### src/rtl/mig_eval_pkg.sv
// Shared types and operand encoding for the MIG truth-table sequencer.
// MIG_EVAL_COMPL_EN adds a per-operand complement bit (OPW=5).
package mig_eval_pkg;

    localparam logic [3:0] OP_CONST0 = 4'd0;
    localparam logic [3:0] OP_X_BASE = 4'd1;
    localparam logic [3:0] OP_W_BASE = 4'd8;

`ifdef MIG_EVAL_COMPL_EN
    localparam int OPW = 5;

    typedef struct packed {
        logic       inv;
        logic [3:0] code;
    } operand_t;
`else
    localparam int OPW = 4;

    typedef struct packed {
        logic [3:0] code;
    } operand_t;
`endif

    typedef struct packed {
        operand_t c;
        operand_t b;
        operand_t a;
    } node_t;

    typedef enum logic [1:0] {
        IDLE,
        CHECK,
        EVAL,
        DONE
    } state_t;

    // True when the operand names a node that is not strictly earlier than slot.
    function automatic logic fwd_ref(input operand_t op, input int unsigned slot);
        return (op.code >= OP_W_BASE) && (32'(op.code - OP_W_BASE) >= slot);
    endfunction

endpackage

### src/rtl/mig_operand_mux.sv
// One operand selector: constant 0, primary input x0..x6 or node register w[j].
// Under MIG_EVAL_COMPL_EN the selected value is optionally complemented.
module mig_operand_mux
    import mig_eval_pkg::*;
#(
    parameter int MAX_NODES = 8
) (
    input  operand_t               op,
    input  logic [6:0]             x,
    input  logic [MAX_NODES-1:0]   w,
    output logic                   val
);

    logic raw;

    always_comb begin
        raw = 1'b0;
        if (op.code >= OP_W_BASE) begin
            for (int unsigned j = 0; j < MAX_NODES; j++) begin
                if (32'(op.code - OP_W_BASE) == j) raw = w[j];
            end
        end else if (op.code != OP_CONST0) begin
            raw = x[3'(op.code - OP_X_BASE)];
        end
    end

`ifdef MIG_EVAL_COMPL_EN
    assign val = raw ^ op.inv;
`else
    assign val = raw;
`endif

endmodule

### src/rtl/mig_eval_sequencer.sv
// Evaluates a programmed majority-inverter graph over all 128 input patterns,
// one node per cycle through a shared MAJ3. MIG_EVAL_COMPL_EN enables inversions.
module mig_eval_sequencer
    import mig_eval_pkg::*;
#(
    parameter int MAX_NODES = 8,
    parameter int NODE_W    = $clog2(MAX_NODES)
) (
    input  logic               clk,
    input  logic               rst_n,
    input  logic               prog_we,
    input  logic [NODE_W-1:0]  prog_addr,
    input  logic [OPW*3-1:0]   prog_data,
    input  logic [NODE_W:0]    num_nodes,
    input  logic               start,
    output logic               busy,
    output logic               done,
    output logic               err,
    output logic [127:0]       tt
);

    state_t                 state;
    node_t                  prog [MAX_NODES];
    logic [NODE_W:0]        n_r;
    logic [NODE_W-1:0]      k;
    logic [6:0]             p;
    logic [MAX_NODES-1:0]   w;
    logic                   illegal;
    logic                   va, vb, vc, maj;
    node_t                  cur;

    always_ff @(posedge clk or negedge rst_n) begin
        if (!rst_n) begin
            for (int unsigned i = 0; i < MAX_NODES; i++) prog[i] <= '0;
        end else if (prog_we && state == IDLE && 32'(prog_addr) < MAX_NODES) begin
            prog[prog_addr] <= node_t'(prog_data);
        end
    end

    always_comb begin
        illegal = (n_r == '0) || (32'(n_r) > MAX_NODES);
        for (int unsigned s = 0; s < MAX_NODES; s++) begin
            if (s < 32'(n_r)) begin
                if (fwd_ref(prog[s].a, s) || fwd_ref(prog[s].b, s) || fwd_ref(prog[s].c, s))
                    illegal = 1'b1;
            end
        end
    end

    assign cur = prog[k];

    mig_operand_mux #(.MAX_NODES(MAX_NODES)) u_mux_a (.op(cur.a), .x(p), .w(w), .val(va));
    mig_operand_mux #(.MAX_NODES(MAX_NODES)) u_mux_b (.op(cur.b), .x(p), .w(w), .val(vb));
    mig_operand_mux #(.MAX_NODES(MAX_NODES)) u_mux_c (.op(cur.c), .x(p), .w(w), .val(vc));

    assign maj = (va & vb) | (va & vc) | (vb & vc);

    always_ff @(posedge clk or negedge rst_n) begin
        if (!rst_n) begin
            state <= IDLE;
            busy  <= 1'b0;
            done  <= 1'b0;
            err   <= 1'b0;
            tt    <= '0;
            p     <= '0;
            k     <= '0;
            n_r   <= '0;
            w     <= '0;
        end else begin
            done <= 1'b0;
            case (state)
                IDLE: begin
                    if (start) begin
                        n_r   <= num_nodes;
                        busy  <= 1'b1;
                        state <= CHECK;
                    end
                end
                CHECK: begin
                    tt  <= '0;
                    p   <= '0;
                    k   <= '0;
                    err <= illegal;
                    if (illegal) begin
                        busy  <= 1'b0;
                        done  <= 1'b1;
                        state <= DONE;
                    end else begin
                        state <= EVAL;
                    end
                end
                EVAL: begin
                    w[k] <= maj;
                    // The last node of each pattern is the function output.
                    if ((NODE_W+1)'(k) != n_r - 1'b1) begin
                        k <= k + NODE_W'(1);
                    end else begin
                        tt[p] <= maj;
                        k     <= '0;
                        if (p == 7'd127) begin
                            busy  <= 1'b0;
                            done  <= 1'b1;
                            state <= DONE;
                        end else begin
                            p <= p + 7'd1;
                        end
                    end
                end
                DONE: begin
                    state <= IDLE;
                end
                default: begin
                    state <= IDLE;
                end
            endcase
        end
    end

endmodule

### config.mk
export PLATFORM = asap7
export DESIGN_NAME = mig_eval_sequencer
export DESIGN_NICKNAME = d
export VERILOG_FILES = /design/src/rtl/mig_eval_pkg.sv /design/src/rtl/mig_operand_mux.sv /design/src/rtl/mig_eval_sequencer.sv
export SDC_FILE = /design/constraint.sdc
export NUM_CORES = 1
export LEC_CHECK = 0
export BUFFER_PORTS_ARGS = -buffer_cell BUFx4_ASAP7_75t_R
export CAP_MARGIN = 40
export CORE_UTILIZATION = 40
export CORNER = WC
export CTS_CLUSTER_DIAMETER = 10
export DETAILED_ROUTE_END_ITERATION = 8
export PLACE_DENSITY = 0.62
export SYNTH_ARGS = -nofsm -noshare
export SYNTH_HDL_FRONTEND = slang
export SYNTH_SLANG_ARGS = --single-unit
### constraint.sdc
# times in ps, capacitances in fF
create_clock -name clk -period 1305 [get_ports clk]
set_input_delay 261 -clock clk [delete_from_list [all_inputs] [get_ports clk]]
set_output_delay 261 -clock clk [all_outputs]
set_load 0.5 [all_outputs]
==> flow_summary.toml, run 1 <==
[run_status]
outcome = "complete, no violations"

[global_routing]
track_usage = 0.102
grt_pass1_vias = 13400
grt_start_max_net_pins = 128
grt_pass1_wl_um = 8000
grt_overflow_total = 0

[detailed_routing]
routed_wirelength_um = 5330
first_pass_iters = 4
vias = 15700
m3_length_um = 2720
wl_per_cell_um = 2.63
wl_m4_um = 480
detail-route-antenna-nets = 0
drcViolationCount = 0
drt_iter0_markers = 572
wl_m2_um = 2010
routed_via_density = 7.74

[layout]
fin_area_um2 = 240
antennaDiodeCount = 0
fin_nets = 1870
final_cell_mix = "DFFASRHQNx1, TIEHIx1, AO21x1, INVx1, NOR2x1"
syn_to_final_growth_pct = 15.2
multi_input_area_um2 = 95.3
drive_gt1_frac = 0.291
area.sequential_um2 = 95.1
fillers = 2617

[worst_setup_path]
crit_type = "reg2reg"
cp-start-kind = "flop"
slowest_stage = "DFFASRHQNx1"
worstRegToRegCells = 11
required_ps = 1392
cp.arrival_ps = 1090
cp_max_fo = 51
slowest_delay_ps = 182
crit_chain = "BUFx2, OR2x2, NOR2x1, OR4x1, NAND2x1, OA31x2, OA221x2, AO22x1, MAJx2, BUFx6f, AO21x1"
critPathCaptureType = "flop"

[sta]
hold_viol = 0
rsz0062_at_grt = "no"
fin_crit_ps = 1003
tightestPinTransition_ps = 266
maxSlewViolCount = 0
setup_viol = 0
clock_skew_ps = 12.3
fin_tns_setup_ps = 0
setup_ws_ps = 302
fmax_mhz = 997
final.period_utilization = 0.769
max_slew_margin = 0.168

[clock_tree]
cts_hold_buf = 0
cts_resized = 0
clockBufferDepth = 3
cts_made_buffers = 18
cts_setup_buffers = 0
cts-root-buf = "BUFx8"
clk_pin_slew_ps = 24
cts_tree = "built"
htree_levels = 1
clkSinkCount = 251
insertion_delay_ps = 127

[place]
pre_cts_ws_ps = 332
place.gp.congestion = 0.621
port-buffer-count = 153
hpwl_um = 3670
dpl_cell_area_um2 = 232

[die]
die-area_um2 = 616
rows = 84
top_level_ports = 154
initial_core_util = 0.403
die_w_um = 24.8
die_h_um = 24.8
coreArea_um2 = 517

[yosys]
ys_warn_count = 1
yosysUniqueCellTypes = 41
ys_ff_latch = 251
syn_avg_cell_area_um2 = 0.137
ys_seq_area_frac = 0.457
netlist_area_um2 = 208
async_reset_ff_frac = 1.00
postSynthCellCount = 1518
ys.flop_type = "DFFASRHQNx1"

[run]
maxCapViolations = 0

[worst_hold_path]
holdPathStages = 1
hp-class = "reg2reg"

[power]
p_leak_nw = 2780
p_per_area_nw_per_um2 = 3530
peakVddDrop_mv = 3.03
==> worst max-delay path, delay by kind of cell, from the launching register on <==
| family | cells | cell delay [ps] |
|---|---|---|
| buffers and inverters | 2 | 185 |
| AOI/OAI and AO/OA | 4 | 171 |
| DFF | 1 | 182 |
| adders and majority gates | 1 | 128 |
| and+or+nand+nor | 4 | 254 |
==> cell type report <==
class | count | area share
Clock inverter | 6 | 0.00541
Inverter | 181 | 0.0332
Tie cell | 251 | 0.0458
Multi-Input combinational cell | 971 | 0.397
Sequential cell | 251 | 0.397
Clock buffer | 26 | 0.0266
Tap cell | 168 | 0.0204
Timing Repair Buffer | 173 | 0.0746
==> state kept, by name (all words and copies together) (netlist names) <==
signal  cells
tt        128
prog       96
w           8
p           7
n_r         4
k           3
state       2
busy        1
done        1
err         1
==> Yosys cell counts (7+ instances only) <==
master       count  area (um^2)
DFFASRHQNx1    251         95.1
AO21x1         216         18.9
INVx1          178         7.79
NOR2x1         153         13.4
OA211x2        149         17.4
BUFx2           98         7.14
AND3x1          94         8.22
AND2x2          76         6.65
NAND2x1         73         6.39
OA21x2          42         4.29
AO21x2          40         4.08
OR3x1           26         2.27
AND4x1          15         1.53
OR4x1           15         1.53
AO22x1           8         1.05
BUFx3            7        0.612
NOR3x1           7         1.12
OA222x2          7         1.22
==> where the power goes <==
| part | internal (W) | switching (W) |
|---|---|---|
| sequential | 0.000199 | 0.0000495 |
| clock | 0.0000814 | 0.0000693 |
| combinational | 0.000181 | 0.000264 |
==> logic make-up (layout without fill, tap and decap cells) <==
logic type               after synthesis  after routing  share of synthesized area
flip-flops                           251            251                      0.457
other                                  1            251                   0.000210
adder cells (fa/ha/maj)                1              1                   0.000630
buffers and inverters                295            386                     0.0852
AO/OA/AOI/OAI                        499            499                      0.253
AND/OR/NAND/NOR                      468            468                      0.202
XOR/XNOR                               3              3                    0.00231
==> worst paths after layout <==
path	startpoint	endpoint	slack (ps)
max in group asynchronous	rst_n	prog[67]$_DFFE_PN0P_	924
worst max-delay path	k[1]$_DFFE_PN0P_	tt[99]$_DFFE_PN0P_	302
min in group asynchronous	rst_n	prog[73]$_DFFE_PN0P_	147
worst max register to register	k[1]$_DFFE_PN0P_	tt[99]$_DFFE_PN0P_	302
worst min register to register	err$_DFFE_PN0P_	err$_DFFE_PN0P_	83
worst min-delay path	err$_DFFE_PN0P_	err$_DFFE_PN0P_	83
==> metrics by stage <==
| stage | util | hold WS, ps | instances | power (W) |
|---|---|---|---|---|
| after floorplan | - | 79.5 | 1768 | 0.000692 |
| after global placement | 0.448 | 83.8 | 1994 | 0.000688 |
| after detailed placement | 0.448 | 83.8 | 1994 | 0.000692 |
| after CTS | 0.463 | 83.5 | 2026 | 0.000842 |
| after global routing | 0.464 | 86.7 | 2027 | 0.000878 |
| final | 0.464 | 83.0 | 2027 | 0.000847 |
==> metal layers <==
layer	track usage	up-vias	part of all wire
M7	0	-	0
M6	0	0	0
M5	0.0154	0	0.022
M4	0.0165	121	0.090
M3	0.215	1030	0.51
M2	0.249	8946	0.38
M1	-	5588	-
Power figures use the tool's default switching activity.
==> inputs of run 2 (changes only) <==
==> constraint.sdc (replaced) <==
# times in ps, capacitances in fF
create_clock -name clk -period 970 [get_ports clk]
set_input_delay 194 -clock clk [delete_from_list [all_inputs] [get_ports clk]]
set_output_delay 194 -clock clk [all_outputs]
set_load 0.5 [all_outputs]
==> flow_summary.toml, run 2 (synthesis gave the netlist of run 1 again) <==
[clock_tree]
cts_made_buffers = 18
cts_resized = 0
cts_setup_buffers = 0
cts_hold_buf = 0
clk_pin_slew_ps = 21
cts_tree = "built"
htree_levels = 1
clockBufferDepth = 3
clkSinkCount = 251
insertion_delay_ps = 128
cts-root-buf = "BUFx8"

[detailed_routing]
wl_m4_um = 464
routed_wirelength_um = 5330
wl_m2_um = 2040
drcViolationCount = 0
drt_iter0_markers = 490
first_pass_iters = 4
vias = 15700
routed_via_density = 7.74
m3_length_um = 2710
wl_per_cell_um = 2.63
detail-route-antenna-nets = 0

[die]
coreArea_um2 = 517
die_w_um = 24.8
initial_core_util = 0.403
rows = 84
die-area_um2 = 616
top_level_ports = 154
die_h_um = 24.8

[run_status]
outcome = "complete, no violations"

[run]
maxCapViolations = 0

[global_routing]
grt_start_max_net_pins = 106
grt_overflow_total = 0
grt_pass1_vias = 13800
grt_pass1_wl_um = 8030
track_usage = 0.102

[place]
place.gp.congestion = 0.581
hpwl_um = 3710
pre_cts_ws_ps = 137
port-buffer-count = 153
dpl_cell_area_um2 = 232

[layout]
reg_top3 = "tt (128), prog (96), w (8)"
final_cell_mix = "DFFASRHQNx1, TIEHIx1, AO21x1, INVx1, NOR2x1"
largest_reg_flops = 128
fin_nets = 1873
final_util = 0.464
top_register = "tt"
antennaDiodeCount = 0
area.sequential_um2 = 95.1
fillers = 2674
drive_gt1_frac = 0.291
fin_area_um2 = 240
multi_input_area_um2 = 95.3
syn_to_final_growth_pct = 15.1

[worst_setup_path]
cp-start-kind = "flop"
cp.arrival_ps = 935
slowest_delay_ps = 98
cp_max_fo = 63
crit_type = "reg2reg"
crit_family = "simple AND/OR/NAND/NOR gates"
critPathCaptureType = "flop"
crit_chain = "BUFx5, OR2x2, NOR2x1, OR4x1, NAND2x1, OA31x2, OA221x2, AO22x1, MAJx2, BUFx3, AO21x1"
required_ps = 1058
slowest_stage = "BUFx5"
path_buf_inv = 2

[sta]
fmax_mhz = 1180
final.period_utilization = 0.873
holdWs_ps = 75.1
fin_tns_setup_ps = 0
tightestPinTransition_ps = 277
rsz0062_at_grt = "no"
fin_crit_ps = 847
max_slew_margin = 0.134
maxSlewViolCount = 0
setup_viol = 0
hold_viol = 0
clock_skew_ps = 15.1
setup_ws_ps = 123

[power]
p_leak_nw = 2780
peakVddDrop_mv = 3.36
p_per_area_nw_per_um2 = 4770

[worst_hold_path]
hp-class = "in2async"
## run 2: area by class of cell
class,count,area share
Multi-Input combinational cell,971,0.398
Sequential cell,251,0.397
Timing Repair Buffer,176,0.0744
Tie cell,251,0.0458
Inverter,181,0.0332
Clock buffer,26,0.0277
Tap cell,168,0.0204
Clock inverter,3,0.00359
## run 2: power by group
part | switching, W | total (W) | internal [W]
Combinational | 0.000357 | 0.000606 | 0.000247
Sequential | 0.0000631 | 0.000331 | 0.000267
Clock | 0.0000914 | 0.000205 | 0.000114
## run 2: worst paths after layout
check | slack, ps | startpoint | cells past startpoint | end
setup / recovery | 123 | k[1]$_DFFE_PN0P_ | 11 | tt[119]$_DFFE_PN0P_
hold / removal | 75 | rst_n | 1 | prog[38]$_DFFE_PN0P_
setup reg to reg | 123 | k[1]$_DFFE_PN0P_ | 11 | tt[119]$_DFFE_PN0P_
hold reg to reg | 83 | busy$_DFFE_PN0P_ | 1 | busy$_DFFE_PN0P_
max in group asynchronous | 673 | rst_n | 2 | tt[98]$_DFFE_PN0P_
min in group clk | 83 | busy$_DFFE_PN0P_ | 1 | busy$_DFFE_PN0P_
## run 2: per-stage QoR
stage,total power (W),instances
global route,0.00118,2027
detailed placement,0.000935,1998
floorplan,0.000931,1768
finish,0.00114,2027
global placement,0.000932,1998
CTS,0.00114,2027
## run 2: per-layer routing
layer,share of wire,vias up,track usage
M4,0.087,115,0.0161
M5,0.019,4,0.0155
M6,0,4,0.000102
M1,-,5591,-
M2,0.38,8965,0.248
M3,0.51,1020,0.215
M7,0.0015,-,0.000636
==> inputs of run 3 (changes only) <==
--- a/config.mk
+++ b/config.mk
@@ -6,11 +6,12 @@
 export NUM_CORES = 1
 export LEC_CHECK = 0
 export BUFFER_PORTS_ARGS = -buffer_cell BUFx4_ASAP7_75t_R
-export CAP_MARGIN = 40
 export CORE_UTILIZATION = 40
 export CORNER = WC
+export CTS_BUF_LIST = BUFx8_ASAP7_75t_R
 export CTS_CLUSTER_DIAMETER = 10
 export DETAILED_ROUTE_END_ITERATION = 8
+export HOLD_SLACK_MARGIN = 10.0
 export PLACE_DENSITY = 0.62
 export SYNTH_ARGS = -nofsm -noshare
 export SYNTH_HDL_FRONTEND = slang
==> flow_summary.toml, run 3 (synthesis gave the netlist of run 1 again) <==
[die]
rows = 84
initial_core_util = 0.403
die_w_um = 24.8
die_h_um = 24.8
die-area_um2 = 616
top_level_ports = 154
coreArea_um2 = 517

[global_routing]
grt_overflow_total = 0
m3_usage = 0.214
busiest_layer = "M2"
m2_usage = 0.250
track_usage = 0.104
globalRoutem4Util = 0.0209
grt_start_max_net_pins = 106
grt_pass1_vias = 13900
grt_pass1_wl_um = 8110

[power]
p_leak_nw = 2790
p_total_w = 0.00115
p_per_area_nw_per_um2 = 4790
peakVddDrop_mv = 3.35

[detailed_routing]
first_pass_iters = 4
detail-route-antenna-nets = 0
routed_wirelength_um = 5360
vias = 15800
routed_via_density = 7.66
drt_iter0_markers = 495
wl_per_cell_um = 2.60
drcViolationCount = 0

[clock_tree]
cts_tree = "built"
clkSinkCount = 251
clockBufferDepth = 3
cts_resized = 0
clk_pin_slew_ps = 22
cts_setup_buffers = 0
cts_made_buffers = 35
cts_hold_buf = 0
htree_levels = 2
cts-root-buf = "BUFx8"
insertion_delay_ps = 120

[layout]
final_cell_mix = "DFFASRHQNx1, TIEHIx1, AO21x1, INVx1, NOR2x1"
syn_to_final_growth_pct = 15.7
antennaDiodeCount = 0
largest_reg_flops = 128
top_register = "tt"
fin_area_um2 = 241
drive_gt1_frac = 0.300
reg_top3 = "tt (128), prog (96), w (8)"
fillers = 2692
fin_nets = 1890

[place]
place.gp.congestion = 0.581
port-buffer-count = 153
hpwl_um = 3710
dpl_cell_area_um2 = 232
pre_cts_ws_ps = 137

[worst_setup_path]
crit_type = "reg2reg"
startpoint = "k[1]$_DFFE_PN0P_"
rr_startpoint = "k[1]$_DFFE_PN0P_"
cp.arrival_ps = 934
cp-start-kind = "flop"
cp_max_fo = 63
required_ps = 1057
critPathCaptureType = "flop"

[sta]
fmax_mhz = 1180
maxSlewViolCount = 0
tightestPinTransition_ps = 282
setup_viol = 0
holdWs_ps = 81.5
setup_ws_ps = 123
hold_viol = 0
fin_tns_setup_ps = 0
max_slew_margin = 0.119
final.period_utilization = 0.873
rsz0062_at_grt = "no"
fin_crit_ps = 847
clock_skew_ps = 9.28

[run]
maxCapViolations = 0

[run_status]
outcome = "complete, no violations"

[worst_hold_path]
hp-class = "in2async"
## run 3: changes by cell type in the layout (fill, tap and decap cells not counted), moves of 3 or more
| cell | previous run | this run |
|---|---|---|
| BUFx16f | 16 | 0 |
| BUFx2 | 17 | 14 |
| BUFx8 | 5 | 45 |
| INVx1 | 178 | 184 |
| INVx2 | 3 | 10 |
## run 3: path summary, 6_finish.rpt
| check | to | slack, ps | depth (start not counted) |
|---|---|---|---|
| worst max-delay path | tt[35]$_DFFE_PN0P_ | 123 | 11 |
| worst min-delay path | prog[85]$_DFFE_PN0P_ | 81 | 1 |
| worst max register to register | tt[35]$_DFFE_PN0P_ | 123 | 11 |
| worst min register to register | busy$_DFFE_PN0P_ | 83 | 1 |
| max in group asynchronous | tt[98]$_DFFE_PN0P_ | 672 | 2 |
| min in group clk | busy$_DFFE_PN0P_ | 83 | 1 |
## run 3: layer usage
metal  part of all wire  wire, um
M4                0.095       511
M5                0.024       127
M7                    0         0
M2                 0.38      2040
M6                    0         0
M3                 0.50      2690
## run 3: power breakdown
part / internal (W) / switching, W / leakage (nW)
clock: 0.000126 / 0.0000911 / 159
sequential: 0.000267 / 0.0000632 / 527
combinational: 0.000247 / 0.000357 / 2100
## run 3: final cells by class
type,instances,area [um^2],share of cell area
clock buffer,45,7.87,0.0327
clock inverter,16,0.904,0.00375
inverter,181,7.96,0.0331
multi-input combinational,971,95.3,0.396
sequential,251,95.1,0.395
tap,168,4.90,0.0203
tie,251,11.0,0.0456
timing repair buffer,176,17.8,0.0740
## run 3: critical path, cell delays in order (launching register included)
cell and delay [ps]:
DFFASRHQNx1 94, BUFx5 98, OR2x2 92, NOR2x1 27
OR4x1 81, NAND2x1 67, OA31x2 60, OA221x2 31
AO22x1 34, MAJx2 84, BUFx6f 73, AO21x2 47
## run 3: stage by stage
stage           util  cells
2_1_floorplan      -   1768
3_3_place_gp   0.449   1998
3_5_place_dp   0.449   1998
4_1_cts        0.466   2059
5_1_grt        0.466   2059
6_report       0.466   2059
